==> config.mk <==
export PLATFORM = asap7
export DESIGN_NAME = dma_rd_master
export DESIGN_NICKNAME = d
export VERILOG_FILES = /design/src/rtl/dma_rd_master.sv
export SDC_FILE = /design/constraint.sdc
export NUM_CORES = 1
export LEC_CHECK = 0
export BUFFER_PORTS_ARGS = -buffer_cell BUFx2_ASAP7_75t_R
export CORE_AREA = 3 3 29 29.2
export CORNER = TC
export DETAILED_ROUTE_END_ITERATION = 7
export DIE_AREA = 0 0 32 32.2
export PLACE_DENSITY = 0.65
export SLEW_MARGIN = 20
export SYNTH_ARGS = -nofsm -noshare
export SYNTH_HDL_FRONTEND = slang
export SYNTH_SLANG_ARGS = --single-unit
==> constraint.sdc <==
# times in ps, capacitances in fF
create_clock -name clk -period 710 [get_ports clk]
set_input_delay 142 -clock clk [delete_from_list [all_inputs] [get_ports clk]]
set_output_delay 142 -clock clk [all_outputs]
set_load 5 [all_outputs]
==> src/rtl/dma_rd_master.sv <==
`timescale 1ns/1ps
// dma_rd_master: DMA read request engine. Splits one read command
// into bursts (r_req/r_ack), gathers beats (dvld/dack) into an output
// FIFO, streams them out (out_vld/out_rdy) with a whole-command last.
// Ports: clk, rst_n | cmd_vld/cmd_rdy/cmd_addr/cmd_len |
//   r_req/r_ack/r_addr/r_len | dvld/rd_last/rdata/rbe/dack |
//   out_vld/out_rdy/out_data/out_be/out_last | done, err pulses.
// Macro DMA_RD_4K_SPLIT_EN: when defined, no burst crosses 4 KB.
module dma_rd_master #(
  parameter int MAX_LEN    = 256,
  parameter int FIFO_DEPTH = 8
) (
  input  logic        clk,
  input  logic        rst_n,
  input  logic        cmd_vld,
  output logic        cmd_rdy,
  input  logic [31:0] cmd_addr,
  input  logic [31:0] cmd_len,
  output logic        r_req,
  input  logic        r_ack,
  output logic [31:0] r_addr,
  output logic [15:0] r_len,
  input  logic        dvld,
  input  logic        rd_last,
  input  logic [31:0] rdata,
  input  logic [3:0]  rbe,
  output logic        dack,
  output logic        out_vld,
  input  logic        out_rdy,
  output logic [31:0] out_data,
  output logic [3:0]  out_be,
  output logic        out_last,
  output logic        done,
  output logic        err
);

  localparam int AW = (FIFO_DEPTH > 1) ? $clog2(FIFO_DEPTH) : 1;

  typedef enum logic [1:0] {
    S_IDLE,
    S_REQ,
    S_DATA
  } state_t;

  state_t      r_state;
  state_t      w_next;

  logic [31:0] r_cur;
  logic [31:0] r_rem;
  logic [15:0] r_exp;
  logic [15:0] r_cnt;
  logic        r_ovf;
  logic        r_done;
  logic        r_err;

  logic [36:0] r_mem [FIFO_DEPTH];
  logic [AW-1:0] r_wp;
  logic [AW-1:0] r_rp;
  logic [AW:0]   r_fcnt;

  logic [15:0] w_lim;
  logic [15:0] w_blen;
  logic [15:0] w_exp;
  logic [15:0] w_cnt1;
  logic        w_acc;
  logic        w_ack;
  logic        w_full;
  logic        w_empty;
  logic        w_beat;
  logic        w_end;
  logic        w_last;
  logic        w_pop;
  logic [36:0] w_head;

`ifdef DMA_RD_4K_SPLIT_EN
  logic [15:0] w_bnd;
  assign w_bnd = 16'd4096 - {4'd0, r_cur[11:0]};
  assign w_lim = (w_bnd < 16'(MAX_LEN)) ? w_bnd : 16'(MAX_LEN);
`else
  assign w_lim = 16'(MAX_LEN);
`endif

  // blen never exceeds remaining, so remaining cannot underflow
  assign w_blen = (r_rem < {16'd0, w_lim}) ? r_rem[15:0] : w_lim;
  assign w_exp  = (16'd3 + {14'd0, r_cur[1:0]} + w_blen) >> 2;
  assign w_cnt1 = r_cnt + 16'd1;

  assign w_acc   = cmd_vld & cmd_rdy;
  assign w_ack   = r_req & r_ack;
  assign w_full  = (r_fcnt == (AW+1)'(FIFO_DEPTH));
  assign w_empty = (r_fcnt == '0);
  assign w_beat  = dvld & dack;
  assign w_end   = w_beat & rd_last;
  assign w_last  = rd_last & (r_rem == '0);
  assign w_pop   = ~w_empty & out_rdy;

  always_ff @(posedge clk or negedge rst_n) begin
    if (!rst_n) r_state <= S_IDLE;
    else        r_state <= w_next;
  end

  always_comb begin
    w_next = r_state;
    unique case (r_state)
      S_IDLE: if (w_acc && cmd_len != '0) w_next = S_REQ;
      S_REQ:  if (r_ack) w_next = S_DATA;
      S_DATA: if (w_end) w_next = (r_rem == '0) ? S_IDLE : S_REQ;
      default: w_next = S_IDLE;
    endcase
  end

  always_comb begin
    cmd_rdy = 1'b0;
    r_req   = 1'b0;
    r_addr  = '0;
    r_len   = '0;
    dack    = 1'b0;
    unique case (r_state)
      S_IDLE: cmd_rdy = 1'b1;
      S_REQ: begin
        r_req  = 1'b1;
        r_addr = r_cur;
        r_len  = w_blen;
      end
      S_DATA: dack = ~w_full;
      default: ;
    endcase
  end

  always_ff @(posedge clk or negedge rst_n) begin
    if (!rst_n) begin
      r_cur  <= '0;
      r_rem  <= '0;
      r_exp  <= '0;
      r_cnt  <= '0;
      r_ovf  <= 1'b0;
      r_done <= 1'b0;
      r_err  <= 1'b0;
    end else begin
      r_done <= (w_acc & (cmd_len == '0)) | (w_end & (r_rem == '0));
      // short/long burst: rd_last at wrong count, or overrun (once)
      r_err  <= (w_end & (w_cnt1 != r_exp)) |
                (w_beat & ~rd_last & (w_cnt1 > r_exp) & ~r_ovf);
      if (w_acc) begin
        r_cur <= cmd_addr;
        r_rem <= cmd_len;
      end
      if (w_ack) begin
        r_cur <= r_cur + {16'd0, w_blen};
        r_rem <= r_rem - {16'd0, w_blen};
        r_exp <= w_exp;
        r_cnt <= '0;
        r_ovf <= 1'b0;
      end
      if (w_beat) begin
        if (r_cnt != '1) r_cnt <= w_cnt1;
        if (~rd_last && w_cnt1 > r_exp) r_ovf <= 1'b1;
      end
    end
  end

  always_ff @(posedge clk or negedge rst_n) begin
    if (!rst_n) begin
      r_wp   <= '0;
      r_rp   <= '0;
      r_fcnt <= '0;
    end else begin
      if (w_beat) r_wp <= r_wp + 1'b1;
      if (w_pop)  r_rp <= r_rp + 1'b1;
      case ({w_beat, w_pop})
        2'b10:   r_fcnt <= r_fcnt + 1'b1;
        2'b01:   r_fcnt <= r_fcnt - 1'b1;
        default: ;
      endcase
    end
  end

  always_ff @(posedge clk) begin
    if (w_beat) r_mem[r_wp] <= {rdata, rbe, w_last};
  end

  assign w_head   = r_mem[r_rp];
  assign out_vld  = ~w_empty;
  assign out_data = out_vld ? w_head[36:5] : '0;
  assign out_be   = out_vld ? w_head[4:1]  : '0;
  assign out_last = out_vld & w_head[0];
  assign done     = r_done;
  assign err      = r_err;

endmodule
==> impl_results.md, run 1 <==
* Vias at 22.53k
* Row cnt at 96
* Cell Area, Synth at 307.1 µm²
* Relative slew slack at 17.69%
* Required time of the critical path at 568 ps
* Hold Fails Final Rpt at 0
* Final wirelength at 7347 µm
* Slew @ Worst Pin at 263.4 ps
* Data arrival, critical path at 494 ps
* Top post-synthesis cells by area: DFFHQNx1 28%, DFFASRHQNx1 13%, AO21x1 9.9%
* Setup tns final at 0 ps
* Initial Util at 45.62%
* Die Y at 32.20 µm
* Peak supply drop at 4.324 mV
* DR WL/cell at 2.560 µm
* Area share of fa/ha/maj cells after synthesis at 0.6029%
* Layout Skew at 10.06 ps
* Lkg Pwr at 256.5 nW
* Ys flop type: DFFHQNx1
* Total power at 0.003806 W
* Worst-path clk slew at 16 ps
* Root Buffer: BUFx8
* Hold buffers post-CTS at 0
* Top cell type's share of synthesized area at 28.10%
* Share of post-route cells with drive strength above 1 at 23.35%
* Die X at 32 µm
* Slew Limit Fails at 0
* Simple-gate share of the synthesized area at 25.72%
* Number of global-route vias before repair at 19.96k
* Setup repair after global routing missed its margin: no
* Cell Area, Placed at 321.9 µm²
* Setup slack, reg-to-reg at 78 ps
* TritonCTS Buffers at 23
* Antenna-violating nets left at 0
* Fillcell total at 3,385
* Main combinational cell family by area after synthesis: simple AND/OR/NAND/NOR gates
* CTS tree: done
* CP max stage delay at 69 ps
* First-pass GRT wire length at 11,100 µm
* Startpoint types: register
* Yosys cell types at 48
* CP cell instances: BUFx10 > BUFx24 > BUFx24 > NAND2x1 > OA211x2 > OR3x1 > AND3x1 > BUFx2
* Largest net degree at the start of global routing at 205
* Total power per unit cell area at 11,440 mW/mm²
* Cell mode on critical path: BUFx24
* Die ar. at 0.001030 mm²
* #FFs+latches synth at 398
* Core ar. at 673.2 µm²
* Post-layout nets at 2,723
* Slowest stage cell on the critical path: DFFASRHQNx1
* Worst hold stages at 1
* HP Class: reg2reg
* Share of the yosys chip area belonging to registers at 40.69%
* Grt ovf at 0
* Avg Cell Area, Syn at 0.1256 µm²
* Period utilization at 89.62%
* Fin crit period at 636.3 ps
* Number of port buffers at 190
* Final instance area at 332.6 µm²
* Htree depth at 1
* Boundary pin count at 198
* Drc violations at 0
* Hold EP: r_exp[3]
* Crit path kind: reg2out
* Xor-xnor portion of the synthesized cell area at 1.671%
* Clock Latency Late Sink at 95 ps
* CP Capture Type: output pin
* Top Family by Delay on Critical Path: buffers and inverters
* Worst R2R End: r_cur[26]
* Setup bufs post-CTS at 0
* CP max FO at 86
* Gr usage total at 8.154%
* Synth async-reset ratio at 25.63%
* Post_cts resized at 0
* Worst Path Buf+Inv at 4
* Yosys Warn Count at 1
* DR vias/cell at 7.849
* Compound-gate portion of the synthesized area at 23.31%
* Clock buffer depth at 3
* DRT Pass-1 Iters at 4
* Final setup viols at 0
* N_diodes at 0
* Post-Syn Instances at 2,445
* Reg2reg start: r_rem[21]
* RePlAce Congestion at 0.5829
* Synth area leader: DFFHQNx1
* Hold path start: r_exp[3]
* Sink Count at 398
* Syn-to-layout area delta at 8.288%
* Max-Cap Viols at 0
* DP HPWL at 4823 µm
* Max Clock Freq at 1572 MHz
* Status: finished, final reports clean
* Worst reg2reg path depth at 13
* Initial drt markers at 534
[power by group]
group	total (W)	leakage (nW)	switching (W)	internal, W
combinational	0.00186	159	0.000943	0.000913
clock	0.000484	13.5	0.000231	0.000253
sequential	0.00147	84.1	0.000281	0.00118
total	0.00381	257	0.00146	0.00235
[Yosys cell counts, types with 20 or more instances]
cell	number
OR3x1	115
OR4x1	23
AOI21x1	20
NAND2x1	187
DFFHQNx1	296
AO32x1	40
OR2x2	27
AO21x1	349
NOR2x1	291
OA211x2	167
OAI21x1	32
XNOR2x2	25
OA21x2	35
INVx1	248
BUFx2	178
DFFASRHQNx1	102
AND2x2	62
AND3x1	106
AND4x1	41
[cells by family (layout without fill, tap and decap cells)]
family                   count (synthesis)  count (layout)
AO/OA/AOI/OAI                          689             689
XOR/XNOR                                32              32
adder cells (fa/ha/maj)                 13              13
buffers and inverters                  433             510
flip-flops                             398             398
other                                    2             109
AND/OR/NAND/NOR                        878             878
[flip-flops by register name (all words and copies together), names as in the netlist]
register  cells
r_wp          3
r_ovf         1
r_rem        32
done          1
r_exp         7
r_cur        32
r_mem       296
err           1
r_state       2
r_rp          3
r_fcnt        4
r_cnt        16
[cell type report]
| type | instances | area [µm²] | area share (%) |
|---|---|---|---|
| flip-flops and latches | 398 | 125.0 | 37.58 |
| repair buffers | 222 | 18.47 | 5.554 |
| multi-input cells | 1612 | 157.6 | 47.37 |
| clock inverters | 3 | 0.2333 | 0.07014 |
| tie cells | 109 | 4.768 | 1.434 |
| inverters | 248 | 10.86 | 3.266 |
| clock buffers | 37 | 8.690 | 2.613 |
| well taps | 241 | 7.028 | 2.113 |
[per-layer routing]
| layer | wire (µm) | track usage [%] | vias to the layer above |
|---|---|---|---|
| M1 | - | - | 8568 |
| M2 | 2782 | 18.86 | 12400 |
| M3 | 3395 | 15.99 | 1405 |
| M4 | 942 | 3.199 | 154 |
| M5 | 226 | 1.636 | 2 |
| M6 | 0 | 0 | 0 |
| M7 | 0 | 0 | - |
[through the flow]
step	utilization [%]	instances	hold slack [ps]	setup WS (ps)
final	49.40	2870	62.26	73.73
after global routing	49.40	2870	63.05	59.77
after CTS	49.14	2866	62.67	88.03
after detailed placement	47.81	2826	63.06	91.91
after global placement	47.81	2826	62.87	102.1
after floorplan	-	2552	59.34	120.5
[cell usage in the layout (no fill, tap or decap), types with 9 or more instances in the layout]
cell type,netlist,layout
OA211x2,167,167
AO21x1,349,349
DFFASRHQNx1,102,102
NOR2x1,291,291
BUFx2,178,195
NAND2x1,187,187
AOI21x1,20,20
BUFx16f,0,20
TIEHIx1,1,102
AOI211x1,9,9
OR2x2,27,27
DFFHQNx1,296,296
OR3x1,115,115
AND4x1,41,41
OR4x1,23,23
OA21x2,35,35
AO32x1,40,40
MAJx2,11,11
XNOR2x2,25,25
AO221x1,19,19
AND2x2,62,62
INVx1,248,247
OAI21x1,32,32
AND3x1,106,106
BUFx3,5,24
[worst reg2reg max path: cells and delay by family, from the launching register on]
| kind | cells | stage delay (ps) |
|---|---|---|
| fa+ha+maj | 1 | 38 |
| buf+inv | 1 | 26 |
| flops | 1 | 73 |
| simple gates | 6 | 323 |
| compound gates | 5 | 146 |
[worst max path at each step]
stage,depth (start not counted),startpoint,slack [ps],to
2_1_floorplan,18,r_rem[24],120,r_cur[26]
3_3_place_gp,13,r_rem[21],102,r_cur[26]
3_5_place_dp,13,r_rem[21],92,r_cur[26]
4_1_cts,13,r_rem[21],88,r_cur[26]
5_1_grt,13,r_rem[21],60,r_cur[26]
6_report,8,r_rp[0],74,out_data[17]
No activity file was read; power rests on OpenSTA's default activity.
==> run 2, diff against run 1 <==
Settings changed: MAX_ROUTING_LAYER set to M5.
==> run 2 against run 1 <==
Compared with the run above:
- power increased by 0.36%
- critical endpoint is now r_cur[26]
- setup slack better by 3.4 ps
- final cell count is essentially flat
- non-clock buffer count is 2 lower
- combinational power about the same
- via count fell by 1.0%
- clock skew grew 2.3 ps
==> impl_results.md, run 2 (synthesis results as in run 1) <==
* Required time of the critical path at 779 ps
* Clock buffer depth at 3
* CP max stage delay at 83 ps
* DR vias/cell at 7.771
* Max Clock Freq at 1580 MHz
* Relative slew slack at 23.66%
* Final setup viols at 0
* Share of post-route cells with drive strength above 1 at 23.33%
* Initial Util at 45.62%
* Drc violations at 0
* Final wirelength at 7329 µm
* Vias at 22.30k
* Die Y at 32.20 µm
* Combinational share of power at 48.5%
* Setup tns final at 0 ps
* DRT Pass-1 Iters at 4
* Boundary pin count at 198
* Largest regs: r_mem: 296 flops, r_cur: 32 flops, r_rem: 32 flops
* Commonest non-fill, non-tap cell in the layout: AO21x1
* FF+latch area at 125.0 µm²
* Grt ovf at 0
* Peak supply drop at 5.774 mV
* Data arrival, critical path at 702 ps
* CTS tree: done
* Syn-to-layout area delta at 8.174%
* Post_cts resized at 0
* TritonCTS Buffers at 23
* Slew @ Worst Pin at 244.3 ps
* Int Power at 0.002365 W
* Crit path kind: reg2reg
* Period utilization at 89.14%
* Max-Cap Viols at 0
* CP Capture Type: register
* Core Util, Final at 49.35%
* Fillcell total at 3,422
* Die ar. at 0.001030 mm²
* Number of global-route vias before repair at 19.95k
* Clock Latency Late Sink at 96 ps
* Row cnt at 96
* Startpoint types: register
* Cell Area, Placed at 321.9 µm²
* Switching pwr at 0.001455 W
* Total power per unit cell area at 11,500 mW/mm²
* Worst hold slack at 58.48 ps
* Slew Limit Fails at 0
* First-pass GRT wire length at 11,140 µm
* Setup repair after global routing missed its margin: no
* Sequential share of power at 38.4%
* Commonest non-fill, non-tap cells in the layout: 349 x AO21x1, 296 x DFFHQNx1, 291 x NOR2x1
* CP max FO at 16
* Max reg flops at 296
* Initial drt markers at 534
* Layout Skew at 12.34 ps
* Post-layout nets at 2,721
* Setup bufs post-CTS at 0
* Root Buffer: BUFx8
* Worst-path clk slew at 23 ps
* Sink Count at 398
* HP Class: in2async
* Final instance area at 332.2 µm²
* Htree depth at 1
* Antenna-violating nets left at 0
* Power share of the clock group at 13.1%
* Gr usage total at 10.63%
* Status: finished, final reports clean
* Lkg Pwr at 256.0 nW
* Hold Fails Final Rpt at 0
* Cell mode on critical path: AND3x1
* Slowest stage cell on the critical path: AND3x1
* CP cell instances: AND3x1 > AND3x1 > AND3x1 > FAx1 > INVx1 > OA211x2 > OA211x2 > AOI21x1 > OAI22x1 > AO21x1 > NAND2x1 > OR4x1 > NAND3x1
* Die X at 32 µm
* Area of the multi-input gates at 157.6 µm²
* Largest net degree at the start of global routing at 205
* DP HPWL at 4828 µm
* Number of port buffers at 190
* Hold buffers post-CTS at 0
* Most flops, register: r_mem
* Switching share of power at 38.08%
* Fin crit period at 632.9 ps
* DR WL/cell at 2.555 µm
* RePlAce Congestion at 0.6402
* Core ar. at 673.2 µm²
* N_diodes at 0
[run 2: changes by cell type in the layout (fill, tap and decap cells not counted), sizes merged]
cell,before,now
BUF,259,256
INV,251,253
[run 2: metrics by stage]
step	setup WS, ps	instances	power, W
after floorplan	120.5	2552	0.003047
after global placement	102.2	2826	0.003306
after detailed placement	91.28	2826	0.003325
after CTS	86.49	2867	0.003820
after global routing	61.04	2869	0.003958
final	77.08	2869	0.003819
[run 2: power by group through the flow]
stage          registers [W]  logic [W]  clock network (W)
6_report             0.00147    0.00185           0.000502
5_1_grt              0.00149    0.00195           0.000526
4_1_cts              0.00146    0.00185           0.000509
3_5_place_dp         0.00149    0.00184                  0
3_3_place_gp         0.00148    0.00183                  0
2_1_floorplan        0.00144    0.00161                  0
[run 2: layout make-up]
class,instances,area share (%)
Timing Repair Buffer,220,5.297
Tie cell,109,1.435
Inverter,248,3.269
Clock buffer,36,2.743
Sequential cell,398,37.62
Clock inverter,5,0.1009
Multi-Input combinational cell,1612,47.42
Tap cell,241,2.115
[run 2: worst max-delay path: cells and delay by family, from the launching register on]
kind                       cells  cell delay, ps
AOI/OAI and AO/OA              5             144
DFF                            1              75
buffers and inverters          1              26
and+or+nand+nor                6             314
adders and majority gates      1              38
[run 2: metal layers]
metal  track usage [%]  routed length (µm)  vias up
M1                   -                   -     8565
M2               18.87                2827    12290
M3               16.32                3413     1299
M4               3.169                 905      141
M5               1.313                 182        0
M6                   -                   0        0
M7                   -                   0        -
[run 2: path summary, 6_finish.rpt]
kind                       startpoint   endpoint  slack [ps]  depth (start not counted)
max                         r_rem[21]  r_cur[26]          77                         13
min                             rst_n  r_cur[25]          58                          2
max reg2reg                 r_rem[21]  r_cur[26]          77                         13
min reg2reg                  r_exp[3]   r_exp[3]          62                          1
max in group asynchronous       rst_n  r_cnt[14]         564                          2
min in group clk             r_exp[3]   r_exp[3]          62                          1
